$ cat src/rtl/eedc_pkg.sv
// Shared constants for the EEDC Hamming(11,7) datapath.
// Codeword bit i holds Hamming position i+1 (LSB = position 1).
package eedc_pkg;

  localparam int unsigned CW_W   = 11;
  localparam int unsigned DATA_W = 7;
  localparam int unsigned SYN_W  = 4;

  // Parity-coverage masks: bit i set when position i+1 feeds that syndrome bit
  localparam logic [CW_W-1:0] MASK_S1 = 11'h555;  // positions 1,3,5,7,9,11
  localparam logic [CW_W-1:0] MASK_S2 = 11'h666;  // positions 2,3,6,7,10,11
  localparam logic [CW_W-1:0] MASK_S4 = 11'h078;  // positions 4,5,6,7
  localparam logic [CW_W-1:0] MASK_S8 = 11'h780;  // positions 8,9,10,11

  // Hamming position carrying data bit k
  localparam int unsigned DATA_POS [DATA_W] = '{3, 5, 6, 7, 9, 10, 11};

  // Largest syndrome that names a real codeword position
  localparam logic [SYN_W-1:0] SYN_MAX_VALID = 4'd11;

  // Pull the data bits out of a codeword
  function automatic logic [DATA_W-1:0] extract_data(input logic [CW_W-1:0] cw);
    logic [DATA_W-1:0] d;
    d = '0;
    for (int unsigned k = 0; k < DATA_W; k++) begin
      d[k] = cw[DATA_POS[k] - 1];
    end
    return d;
  endfunction

endpackage

$ cat src/rtl/eedc_syndrome.sv
// Combinational Hamming(11,7) syndrome generator, output {s8,s4,s2,s1}.
module eedc_syndrome
  import eedc_pkg::*;
(
  input  logic [CW_W-1:0]  codeword,
  output logic [SYN_W-1:0] syndrome
);

  // Even-parity check over each coverage mask
  always_comb begin
    syndrome = {^(codeword & MASK_S8),
                ^(codeword & MASK_S4),
                ^(codeword & MASK_S2),
                ^(codeword & MASK_S1)};
  end

endmodule

$ cat src/rtl/eedc_decode.sv
// Hamming(11,7) single-error-correcting decoder with registered output.
// Optional status outputs (err_detected, err_uncorrectable, syndrome)
// are built only when EEDC_STATUS_EN is defined.
module eedc_decode
  import eedc_pkg::*;
(
  input  logic              clk,
  input  logic              rst,
  input  logic [CW_W-1:0]   encoded_input,
  output logic [DATA_W-1:0] decoded_output
`ifdef EEDC_STATUS_EN
  ,
  output logic              err_detected,
  output logic              err_uncorrectable,
  output logic [SYN_W-1:0]  syndrome
`endif
);

  logic [SYN_W-1:0] syn;
  logic [CW_W-1:0]  corrected;

  eedc_syndrome u_syndrome (
    .codeword (encoded_input),
    .syndrome (syn)
  );

  // Flip the position the syndrome names; 0 and 12..15 match no position
  always_comb begin
    corrected = encoded_input;
    for (int unsigned i = 0; i < CW_W; i++) begin
      if (SYN_W'(i + 1) == syn) begin
        corrected[i] = ~encoded_input[i];
      end
    end
  end

  // Register the corrected data
  always_ff @(posedge clk or posedge rst) begin
    if (rst) begin
      decoded_output <= '0;
    end else begin
      decoded_output <= extract_data(corrected);
    end
  end

`ifdef EEDC_STATUS_EN
  // Register the error status alongside the data
  always_ff @(posedge clk or posedge rst) begin
    if (rst) begin
      err_detected      <= 1'b0;
      err_uncorrectable <= 1'b0;
      syndrome          <= '0;
    end else begin
      err_detected      <= (syn != '0);
      err_uncorrectable <= (syn > SYN_MAX_VALID);
      syndrome          <= syn;
    end
  end
`endif

endmodule

$ cat config.mk
export PLATFORM = ihp-sg13g2
export DESIGN_NAME = eedc_decode
export DESIGN_NICKNAME = d
export VERILOG_FILES = /design/src/rtl/eedc_pkg.sv /design/src/rtl/eedc_syndrome.sv /design/src/rtl/eedc_decode.sv
export SDC_FILE = /design/constraint.sdc
export NUM_CORES = 1
export LEC_CHECK = 0
export BUFFER_PORTS_ARGS = -buffer_cell sg13g2_buf_2
export CAP_MARGIN = 20
export CORE_AREA = 18 18 81 84
export DETAILED_ROUTE_END_ITERATION = 10
export DIE_AREA = 0 0 99 102
export GPL_TIMING_DRIVEN = 0
export PLACE_DENSITY = 0.38
export SYNTH_ARGS = -nofsm -noshare
export SYNTH_HDL_FRONTEND = slang
export SYNTH_SLANG_ARGS = --single-unit
$ cat constraint.sdc
create_clock -name clk -period 1.2 [get_ports clk]
set_input_delay 0.06 -clock clk [delete_from_list [all_inputs] [get_ports clk]]
set_output_delay 0.06 -clock clk [all_outputs]
set_load 0.02 [all_outputs]
==> impl_summary.log, run 1 <==
INFO  metric worst-slew-pin-transition = 0.225 ns
INFO  metric clk_pin_slew = 0.04 ns
INFO  metric power.total = 0.000660 W
INFO  metric tritoncts_num_sinks = 7
INFO  metric initial_utilization = 19.9%
INFO  metric setup-tns-final = 0 ns
INFO  metric cts_buffer_depth = 2
INFO  metric top_register = decoded_output
INFO  metric first_pass_grt_wire_length = 2.24 mm
INFO  metric drv_fanout = 0
INFO  metric largest_register_ffs = 7
INFO  metric globalplace.congestion = 0.471
INFO  metric worst_hold_startpoint = encoded_input[8]
INFO  metric nets = 80
INFO  metric portBuffers = 19
INFO  metric critical_path.endpoint_type = flip-flop
INFO  metric cts-resized-gates = 0
INFO  metric place_inst = 62
INFO  metric ys_types = 11
INFO  metric max_freq = 1040 MHz
INFO  metric first_global_vias = 355
INFO  metric timing.hold.worst_path_depth = 2
INFO  metric power.ir.vdd_worst = 0.959 mV
INFO  metric outcome = finished, final reports clean
INFO  metric avgViaCountPerCell = 4.68
INFO  metric cellLeakagePower = 191 nW
INFO  metric post_route_cells_drive_above_1_share = 33.3%
INFO  metric synth_nets = 56
INFO  metric grtUsageTotal = 2.14%
INFO  metric worstHoldPathType = in -> reg
INFO  metric cts_made_buffers = 3
INFO  metric clk_root_buffer_cell = sg13g2_buf_2
INFO  metric grt_max_degree = 8
INFO  metric grt_antenna_before_repair = 0
INFO  metric yosys_warnings = 1
INFO  metric finalHoldViolCount = 0
INFO  metric cts_post_setup_buffers_inserted = 0
INFO  metric clock_tree_from_tritoncts = done
INFO  metric instances_no_fill = 66
INFO  metric number_of_cells_produced_by_synthesis = 43
INFO  metric drt_iter0_markers = 39
INFO  metric ios = 20
INFO  metric timing.final.crit_share = 80.0%
INFO  metric floorplan.rows = 17
INFO  metric chipWidth = 99 µm
INFO  metric floorplan.tapcells = 0
INFO  metric detail_route.wl_per_cell = 20.6 µm
INFO  metric die_area = 10100 µm²
INFO  metric cts_hold_buffers = 0
INFO  metric setup_viol_count_final = 0
INFO  metric rsz0062_at_grt = false
INFO  metric via_count = 309
INFO  metric timing.slew.headroom = 91.0%
INFO  metric maxSlewViolCount = 0
INFO  metric synth_area_per_cell = 18.5 µm²
INFO  metric detailedRoute.firstPassIterationCount = 4
INFO  metric antenna-diode-count = 0
INFO  metric hold_path_end = decoded_output[4]
INFO  metric place_worst_setup_slack = 0.0640 ns
INFO  metric antenna_violation_net_count_after_detailed_routing = 0
INFO  metric criticalPathCategory = in -> reg
INFO  metric synth.ff_latch_count = 7
INFO  metric worst-endpoint-arrival = 0.99 ns
INFO  metric top_regs = decoded_output (7)
INFO  metric drt-total-wl = 1.36 mm
INFO  metric fin_crit = 0.960 ns
INFO  metric die_height = 102 µm
INFO  metric timing.final.ws_setup = 0.240 ns
INFO  metric area_growth_syn_to_layout = 25.7%
INFO  metric holdWs = 0.0728 ns
INFO  metric drc_errors = 0
INFO  metric grt_overflow = 0
INFO  metric synth_sequential_area_ratio = 43.1%
INFO  metric placeableCoreArea = 4010 µm²
INFO  metric worstSetupStartpointType = input port
INFO  metric critical_path.max_fanout = 5
INFO  metric cellPowerDensity = 659 nW/µm²
INFO  metric cts-htree-levels = 1
INFO  metric timing.critical_path.required = 1.23 ns
INFO  metric cap_viol_max_count = 0
INFO  metric synth_area = 797 µm²
## cell usage after synthesis (all sizes together)
cell,count,area (µm²)
xnor2,17,247
dfrbpq,7,343
xor2,5,72.6
nand3,3,27.2
inv,2,10.9
mux2,2,36.3
nor2,2,14.5
nor3,2,18.1
and2,1,9.07
nand2,1,7.26
nor4,1,10.9
## cell type report
cell class / count / area (µm²)
inverters: 2 / 10.9
repair buffers: 19 / 172
multi-input cells: 34 / 443
fillers: 291 / 3010
clock buffers: 3 / 27.2
clock inverters: 1 / 5.44
flip-flops and latches: 7 / 343
## cell families after synthesis
kind of cell / count (synthesis) / synth area share (%)
buffers and inverters: 2 / 1.37
XOR/XNOR: 22 / 40.1
AND/OR/NAND/NOR: 10 / 10.9
flip-flops: 7 / 43.1
multiplexers: 2 / 4.56
## layer usage
layer   global-route usage (%)  vias to the layer above  wire, µm
Metal5                       0                        -         0
Metal4                       0                        0         0
Metal3                    2.97                        0       576
Metal2                    5.88                      121       781
Metal1                       -                      188         -
## power breakdown
part	internal [W]	switching, W
Combinational	0.0000891	0.000107
Sequential	0.000360	0.00000490
Clock	0.0000517	0.0000482
## worst max path at each step
stage | startpoint | endpoint | slack, ns | cells after the start
2_1_floorplan | encoded_input[8] | decoded_output[0] | 0.29 | 5
3_3_place_gp | encoded_input[5] | decoded_output[4] | 0.05 | 6
3_5_place_dp | encoded_input[5] | decoded_output[4] | 0.06 | 6
4_1_cts | encoded_input[5] | decoded_output[4] | 0.22 | 6
5_1_grt | encoded_input[9] | decoded_output[4] | 0.12 | 6
6_report | encoded_input[5] | decoded_output[4] | 0.24 | 6
## worst max-delay path, cell delays in order
cell and delay, ns:
sg13g2_buf_2 0.08, sg13g2_xnor2_1 0.10, sg13g2_xnor2_1 0.20, sg13g2_xnor2_1 0.19
sg13g2_nor4_1 0.22, sg13g2_xor2_1 0.14
## cell usage in the layout, fill, tap and decap left out
cell,instances
sg13g2_buf_2,22
sg13g2_xnor2_1,17
sg13g2_dfrbpq_1,7
sg13g2_xor2_1,5
sg13g2_nand3_1,3
sg13g2_inv_1,3
sg13g2_nor2_1,2
sg13g2_mux2_1,2
sg13g2_nor3_1,2
sg13g2_nor4_1,1
sg13g2_nand2_1,1
sg13g2_and2_1,1
## stage by stage
| step | cell area (µm²) | util [%] |
|---|---|---|
| 2_1_floorplan | 797 | - |
| 3_3_place_gp | 969 | 24.2 |
| 3_5_place_dp | 969 | 24.2 |
| 5_1_grt | 1000 | 25.0 |
| 6_report | 1000 | 25.0 |
| 4_1_cts | 1000 | 25.0 |
Note: power is estimated with default switching activity, not from simulation.
==> run 2: changes to the inputs <==
--- a/config.mk
+++ b/config.mk
@@ -5,13 +5,14 @@
 export SDC_FILE = /design/constraint.sdc
 export NUM_CORES = 1
 export LEC_CHECK = 0
+export ABC_AREA = 1
 export BUFFER_PORTS_ARGS = -buffer_cell sg13g2_buf_2
 export CAP_MARGIN = 20
 export CORE_AREA = 18 18 81 84
 export DETAILED_ROUTE_END_ITERATION = 10
 export DIE_AREA = 0 0 99 102
 export GPL_TIMING_DRIVEN = 0
-export PLACE_DENSITY = 0.38
+export PLACE_DENSITY = 0.52
 export SYNTH_ARGS = -nofsm -noshare
 export SYNTH_HDL_FRONTEND = slang
 export SYNTH_SLANG_ARGS = --single-unit
==> constraint.sdc (replaced) <==
create_clock -name clk -period 0.8 [get_ports clk]
set_input_delay 0.04 -clock clk [delete_from_list [all_inputs] [get_ports clk]]
set_output_delay 0.04 -clock clk [all_outputs]
set_load 0.02 [all_outputs]
==> run 2 against run 1 <==
  * Clock-buffer cell count unchanged
  * Synthesized area increased by 55%
  * Worst hold slack got worse by 0.0057 ns
  * Wire length increased by 70%
  * Sequential share of layout area decreased by 13 points
  * Power increased by 68%
  * Critical path depth increased by 2
  * Critical path type unchanged
  * Largest cell class unchanged
  * Largest power group unchanged
  * Highest routed layer is now Metal4
==> impl_summary.log, run 2 <==
INFO  metric antenna_violation_net_count_after_detailed_routing = 0 (unchanged)
INFO  metric cellLeakagePower = 157 nW (-18%)
INFO  metric grt_overflow = 0 (unchanged)
INFO  metric clock_tree_from_tritoncts = done
INFO  metric place.detailed.hpwl = 1.82 mm
INFO  metric critical_path.n_buffers_inverters = 3 (+2)
INFO  metric globalplace.congestion = 0.474 (+0.66%)
INFO  metric mostFrequentLayoutCells = sg13g2_nand2_1 (26), sg13g2_nand3_1 (18), sg13g2_buf_2 (16), sg13g2_inv_1 (13), sg13g2_xnor2_1 (12)
INFO  metric timing.final.crit_share = 99.5%
INFO  metric avgViaCountPerCell = 4.89 (+4.4%)
INFO  metric timing.critical_path.cells = buf_8, xor2_1, xnor2_1, and2_1, buf_8, buf_1, nand3_1, nand2_1
INFO  metric seqPwrFrac = 46.7% (-8.5 points)
INFO  metric synth_top_area_share = 27.7% (-15 points)
INFO  metric layout.cells.most_common = sg13g2_nand2_1
INFO  metric timing.hold.worst_path_depth = 3 (+1)
INFO  metric grt_antenna_before_repair = 0 (unchanged)
INFO  metric ios = 20 (unchanged)
INFO  metric ys_top_cells_by_count = sg13g2_nand2_1 (32), sg13g2_nand3_1 (18), sg13g2_inv_1 (12), sg13g2_xnor2_1 (12)
INFO  metric max_freq = 1260 MHz
INFO  metric worst-slew-pin-transition = 0.176 ns (-0.0493 ns)
INFO  metric fin_crit = 0.796 ns
INFO  metric first_pass_grt_wire_length = 3.84 mm (+71%)
INFO  metric initial_utilization = 30.9% (+11 points)
INFO  metric top_register = decoded_output
INFO  metric antenna-diode-count = 0 (unchanged)
INFO  metric chipWidth = 99 µm (unchanged)
INFO  metric synthFlopType = sg13g2_dfrbpq_1
INFO  metric critical-path-top-delay-family = XOR/XNOR gates
INFO  metric cts_buffer_depth = 2 (unchanged)
INFO  metric setup_viol_count_final = 0 (unchanged)
INFO  metric die_height = 102 µm (unchanged)
INFO  metric top_regs = decoded_output (7)
INFO  metric swShare = 28.2% (+4.0 points)
INFO  metric synth_area_per_cell = 12.3 µm² (-34%)
INFO  metric crit_path_max_incr_delay = 0.17 ns (-0.05 ns)
INFO  metric finalHoldViolCount = 0 (unchanged)
INFO  metric synth.ff_latch_count = 7 (unchanged)
INFO  metric tritoncts_num_sinks = 7 (unchanged)
INFO  metric area_growth_syn_to_layout = 33.3%
INFO  metric cap_viol_max_count = 0 (unchanged)
INFO  metric setup-tns-final = 0 ns (unchanged)
INFO  metric nets = 146 (+83%)
INFO  metric cellInternalPower = 0.000794 W (+59%)
INFO  metric timing.critical_path.required = 0.83 ns (-0.40 ns)
INFO  metric worstSetupStartpointType = input port
INFO  metric yosys_warnings = 1 (unchanged)
INFO  metric post-synth-top-count-cell = sg13g2_nand2_1
INFO  metric worstHoldPathType = in -> reg
INFO  metric critical-path-slowest-cell = sg13g2_xnor2_1
INFO  metric cellPowerDensity = 671 nW/µm² (+1.7%)
INFO  metric critical_path.endpoint_type = flip-flop
INFO  metric die_area = 10100 µm² (unchanged)
INFO  metric maxSlewViolCount = 0 (unchanged)
INFO  metric synth_nets = 114 (+100%)
INFO  metric largest_register_ffs = 7 (unchanged)
INFO  metric synth_area_leader_cell = sg13g2_dfrbpq_1
INFO  metric netlist_top_cells_area = sg13g2_dfrbpq_1 (28%), sg13g2_nand2_1 (19%), sg13g2_xnor2_1 (14%), sg13g2_nand3_1 (13%), sg13g2_xor2_1 (8.2%)
INFO  metric rsz0062_at_grt = true
INFO  metric critical_path.most_common_cell = sg13g2_buf_8
INFO  metric cts_hold_buffers = 0 (unchanged)
INFO  metric drv_fanout = 0 (unchanged)
INFO  metric holdWs = 0.0671 ns (-0.00568 ns)
INFO  metric net-switching-power = 0.000312 W (+95%)
INFO  metric timing.slew.headroom = 93.0% (+2.0 points)
INFO  metric place_worst_setup_slack = -0.262 ns (-0.326 ns)
INFO  metric power.ir.vdd_worst = 3.33 mV (+250%)
INFO  metric timing.final.ws_setup = 0.00436 ns (-0.236 ns)
INFO  metric placeableCoreArea = 4010 µm² (unchanged)
INFO  metric first_global_vias = 672 (+89%)
INFO  metric layout.core_utilization = 41.1% (+16 points)
INFO  metric drc_errors = 0 (unchanged)
INFO  metric ys_types = 13 (+2)
INFO  metric cts-htree-levels = 1 (unchanged)
INFO  metric via_count = 645 (+110%)
INFO  metric worst-endpoint-arrival = 0.83 ns (-0.16 ns)
INFO  metric combinationalPowerShare = 39.6% (+10 points)
INFO  metric detail_route.wl_per_cell = 17.5 µm (-15%)
INFO  metric number_of_cells_produced_by_synthesis = 101 (+130%)
INFO  metric clkPwrFrac = 13.8% (-1.4 points)
INFO  metric drt_iter0_markers = 44 (+13%)
INFO  metric grt_max_degree = 8 (unchanged)
INFO  metric clk_pin_slew = 0.04 ns (about the same)
INFO  metric detailedRoute.firstPassIterationCount = 4 (unchanged)
INFO  metric cts_made_buffers = 3 (unchanged)
INFO  metric power.total = 0.00111 W (+68%)
INFO  metric clk_root_buffer_cell = sg13g2_buf_2
INFO  metric critical_path.startpoint = encoded_input[8]
INFO  metric worst_hold_startpoint = encoded_input[8]
INFO  metric floorplan.rows = 17 (unchanged)
INFO  metric critical_path.max_fanout = 6 (+1)
INFO  metric outcome = finished, final reports clean
INFO  metric hold_path_end = decoded_output[4]
INFO  metric grtUsageTotal = 3.43% (+1.3 points)
INFO  metric drt-total-wl = 2.31 mm (+70%)
INFO  metric synth_sequential_area_ratio = 27.7% (-15 points)
INFO  metric post_route_cells_drive_above_1_share = 26.5% (-6.8 points)
INFO  metric floorplan.tapcells = 0 (unchanged)
INFO  metric synth_area = 1240 µm² (+55%)
INFO  metric criticalPathCategory = in -> reg
INFO  metric portBuffers = 15 (-4)
-- run 2: cell count changes after synthesis, sizes merged --
cell,delta
nor2b,+1
nor2,+2
nor4,-1
nand3,+15
xor2,+2
nand2b,+1
buf,+5
nand2,+32
mux2,-2
xnor2,-5
nor3,-2
inv,+10
-- run 2: metrics by stage --
step | instance area (µm²) | std cells
after global routing | 1650 | 132
after global placement | 1410 | 116
after detailed placement | 1410 | 116
after floorplan | 1270 | 101
final | 1650 | 132
after CTS | 1550 | 125
-- run 2: power by group through the flow --
stage | Combinational (W) | Clock [W] | Sequential (W)
final | 0.000438 | 0.000152 | 0.000516
after global routing | 0.000487 | 0.000175 | 0.000519
after CTS | 0.000402 | 0.000155 | 0.000516
after detailed placement | 0.000374 | 0 | 0.000521
after global placement | 0.000365 | 0 | 0.000521
after floorplan | 0.000249 | 0 | 0.000546
-- run 2: worst max-delay path by stage --
stage | to | slack, ns | depth (start not counted)
after floorplan | decoded_output[6] | -0.04 | 8
after global placement | decoded_output[1] | -0.24 | 7
after detailed placement | decoded_output[1] | -0.26 | 7
after CTS | decoded_output[4] | 0.00002 | 10
after global routing | decoded_output[3] | -0.08 | 9
final | decoded_output[6] | 0.004 | 8
-- run 2: kinds of logic after synthesis --
logic type | count (synthesis) | share of synthesized area, %
XOR/XNOR | 19 | 22.3
flip-flops | 7 | 27.7
buffers and inverters | 17 | 12.6
AND/OR/NAND/NOR | 58 | 37.4
-- run 2: area by class of cell --
| class | count | area (µm²) |
|---|---|---|
| Buffer | 5 | 122 |
| Clock buffer | 3 | 27.2 |
| Clock inverter | 1 | 5.44 |
| Fill cell | 268 | 2360 |
| Inverter | 12 | 65.3 |
| Multi-Input combinational cell | 77 | 775 |
| Sequential cell | 7 | 343 |
| Timing Repair Buffer | 27 | 312 |
-- run 2: worst min-delay path, cell delays in order --
cell            delay, ns
sg13g2_buf_8         0.06
sg13g2_nand2_1       0.04
sg13g2_nand2_2       0.04
-- run 2: repair_timing --
item,CTS,global route
gates resized for setup,6,9
endpoints found under the setup margin,7,7
setup buffers,5,7
hold endpoints to repair,0,0
pin swaps,5,14
-- run 2: per-layer routing --
metal   GRT usage, %  vias to the layer above  wire length, µm
Metal5             0                        -                0
Metal4             0                        0               21
Metal3          5.09                        6             1000
Metal2          9.03                      264             1280
Metal1             -                      375                -
==> run 3: changes to the inputs <==
--- a/config.mk
+++ b/config.mk
@@ -12,7 +12,6 @@
 export DETAILED_ROUTE_END_ITERATION = 10
 export DIE_AREA = 0 0 99 102
 export GPL_TIMING_DRIVEN = 0
-export PLACE_DENSITY = 0.52
 export SYNTH_ARGS = -nofsm -noshare
 export SYNTH_HDL_FRONTEND = slang
 export SYNTH_SLANG_ARGS = --single-unit
==> run 3 against run 2 <==
  * Power is 0.46% lower
  * Combinational power decreased by 1%
  * Sequential cell count unchanged
  * Critical path depth up 1
  * Global-route usage down 0.17 points
  * Critical path type unchanged
  * Largest power group unchanged
  * Highest routed layer unchanged
  * Clock power about the same
==> impl_summary.log, run 3 (synthesized netlist as in run 2, its figures left out) <==
INFO  metric power.ir.vdd_worst = 3.69 mV (+11%)
INFO  metric critical_path.max_fanout = 6 (unchanged)
INFO  metric maxSlewViolCount = 0 (unchanged)
INFO  metric finalHoldViolCount = 0 (unchanged)
INFO  metric die_area = 10100 µm² (unchanged)
INFO  metric cts_made_buffers = 3 (unchanged)
INFO  metric cts_hold_buffers = 0 (unchanged)
INFO  metric cellInternalPower = 0.000795 W (+0.13%)
INFO  metric grtUsageTotal = 3.26% (-0.17 points)
INFO  metric nets = 147 (+0.68%)
INFO  metric grt_max_degree = 8 (unchanged)
INFO  metric grt_overflow = 0 (unchanged)
INFO  metric wl_metal4 = 9 µm (-57%)
INFO  metric cellPowerDensity = 671 nW/µm² (about the same)
INFO  metric clkPwrFrac = 13.8% (about the same)
INFO  metric worst-slew-pin-transition = 0.177 ns (+0.00121 ns)
INFO  metric place_worst_setup_slack = -0.219 ns (+0.0430 ns)
INFO  metric criticalPathCategory = in -> reg
INFO  metric timing.critical_path.required = 0.84 ns (about the same)
INFO  metric layout.core_utilization = 41.0% (-0.18 points)
INFO  metric tritoncts_num_sinks = 7 (unchanged)
INFO  metric timing.final.ws_setup = 0.0155 ns (+0.0111 ns)
INFO  metric detailedRoute.firstPassIterationCount = 4 (unchanged)
INFO  metric seqPwrFrac = 46.9% (+0.2 points)
INFO  metric clock_tree_from_tritoncts = done
INFO  metric rsz0062_at_grt = true
INFO  metric timing.hold.worst_path_depth = 3 (unchanged)
INFO  metric worstHoldPathType = in -> reg
INFO  metric ios = 20 (unchanged)
INFO  metric antenna-diode-count = 0 (unchanged)
INFO  metric die_height = 102 µm (unchanged)
INFO  metric cts_buffer_depth = 2 (unchanged)
INFO  metric crit_path_max_incr_delay = 0.12 ns (-0.05 ns)
INFO  metric critical-path-top-delay-family = buffers and inverters
INFO  metric top_register = decoded_output
INFO  metric portBuffers = 15 (unchanged)
INFO  metric critical-path-slowest-cell = sg13g2_nor2_2
INFO  metric timing.final.crit_share = 98.1% (-1.4 points)
INFO  metric cap_viol_max_count = 0 (unchanged)
INFO  metric drt-total-wl = 2.29 mm (-0.61%)
INFO  metric top_regs = decoded_output (7)
INFO  metric area_growth_syn_to_layout = 32.7%
INFO  metric worst-endpoint-arrival = 0.82 ns (about the same)
INFO  metric drv_fanout = 0 (unchanged)
INFO  metric clk_pin_slew = 0.04 ns (about the same)
INFO  metric detail_route.wl_per_cell = 17.2 µm (-1.4%)
INFO  metric combinationalPowerShare = 39.3% (-0.3 points)
INFO  metric mostFrequentLayoutCells = sg13g2_nand2_1 (29), sg13g2_nand3_1 (18), sg13g2_buf_2 (16), sg13g2_inv_1 (13)
INFO  metric critical_path.endpoint_type = flip-flop
INFO  metric floorplan.rows = 17 (unchanged)
INFO  metric first_pass_grt_wire_length = 3.70 mm (-3.6%)
INFO  metric wl_metal3 = 971 µm (-3.0%)
INFO  metric layout.cells.most_common = sg13g2_nand2_1
INFO  metric fin_crit = 0.785 ns (-0.0111 ns)
INFO  metric timing.slew.headroom = 92.9% (about the same)
INFO  metric chipWidth = 99 µm (unchanged)
INFO  metric placeableCoreArea = 4010 µm² (unchanged)
INFO  metric swShare = 27.8% (-0.43 points)
INFO  metric floorplan.tapcells = 0 (unchanged)
INFO  metric outcome = finished, final reports clean
INFO  metric cellLeakagePower = 158 nW (+1.1%)
INFO  metric setup_viol_count_final = 0 (unchanged)
INFO  metric drc_errors = 0 (unchanged)
INFO  metric clk_root_buffer_cell = sg13g2_buf_2
INFO  metric initial_utilization = 30.9% (unchanged)
INFO  metric grt_antenna_before_repair = 0 (unchanged)
INFO  metric timing.critical_path.cells = buf_16, xnor2_1, buf_2, xnor2_1, buf_1, nor2_2, buf_1, nand3_1, nand2_1
INFO  metric cts-htree-levels = 1 (unchanged)
INFO  metric max_freq = 1270 MHz (+1.4%)
INFO  metric net-switching-power = 0.000306 W (-2.0%)
INFO  metric first_global_vias = 658 (-2.1%)
INFO  metric fillerInstances = 261 (-2.6%)
INFO  metric drt_iter0_markers = 40 (-9.1%)
INFO  metric via_count = 666 (+3.3%)
INFO  metric critical_path.n_buffers_inverters = 4 (+1)
INFO  metric globalplace.congestion = 0.478 (+0.80%)
INFO  metric worstSetupPathDepth = 9 (+1)
INFO  metric antenna_violation_net_count_after_detailed_routing = 0 (unchanged)
INFO  metric post_route_cells_drive_above_1_share = 23.3% (-3.2 points)
INFO  metric largest_register_ffs = 7 (unchanged)
INFO  metric routedLengthmetal2 = 1.31 mm (+2.1%)
INFO  metric power.total = 0.00110 W (-0.46%)
INFO  metric avgViaCountPerCell = 5.01 (+2.5%)
INFO  metric worstSetupStartpointType = input port
-- run 3: cell types whose count changed in the layout (fill, tap and decap cells not counted) --
cell,previous run,this run
sg13g2_nand2_1,26,29
sg13g2_nand2_2,7,4
sg13g2_nor2_1,0,1
sg13g2_nor2_2,4,3
sg13g2_buf_1,11,12
-- run 3: worst paths after layout --
path                       slack [ns]           endpoint         startpoint
max                              0.02  decoded_output[2]   encoded_input[6]
min                              0.06  decoded_output[6]  encoded_input[10]
max in group asynchronous        0.55  decoded_output[5]                rst
min in group asynchronous        0.23  decoded_output[1]                rst
-- run 3: stage by stage --
stage	area (µm²)	hold slack, ns	setup TNS [ns]	instances
2_1_floorplan	1270	0.134	-0.191	101
3_3_place_gp	1410	0.233	-1.25	116
3_5_place_dp	1410	0.233	-1.32	116
4_1_cts	1500	0.0764	0	127
5_1_grt	1640	0.0698	-0.221	133
6_report	1640	0.0641	0	133
-- run 3: final cells by class --
cell class | instances | area, µm² | share of cell area [%]
buffer | 5 | 122 | 7.40
clock buffer | 3 | 27.2 | 1.66
clock inverter | 1 | 5.44 | 0.331
inverter | 12 | 65.3 | 3.98
multi-input combinational | 77 | 760 | 46.3
sequential | 7 | 343 | 20.9
timing repair buffer | 28 | 319 | 19.4
-- run 3: layer usage --
metal / vias up / part of all wire [%] / track usage (%)
Metal5: - / 0 / 0
Metal4: 0 / 0.39 / 0
Metal2: 283 / 57 / 8.42
Metal1: 377 / - / -
Metal3: 6 / 42 / 4.98
-- run 3: what timing repair did --
item	4_1_cts	5_1_grt
endpoints found under the hold margin	0	0
setup buffers	7	6
resized for setup	2	10
endpoints found under the setup margin	7	7
pin swaps	7	9
-- run 3: power by group through the flow --
| stage | Sequential (W) | Combinational [W] | Clock [W] |
|---|---|---|---|
| after floorplan | 0.000546 | 0.000249 | 0 |
| after global placement | 0.000521 | 0.000362 | 0 |
| after detailed placement | 0.000522 | 0.000367 | 0 |
| after CTS | 0.000517 | 0.000392 | 0.000154 |
| after global routing | 0.000519 | 0.000482 | 0.000166 |
| final | 0.000516 | 0.000432 | 0.000152 |
-- run 3: tightest hold or removal path: cells and delay by family --
kind	cells	cell delay, ns
and+or+nand+nor	2	0.08
buffers and inverters	1	0.06
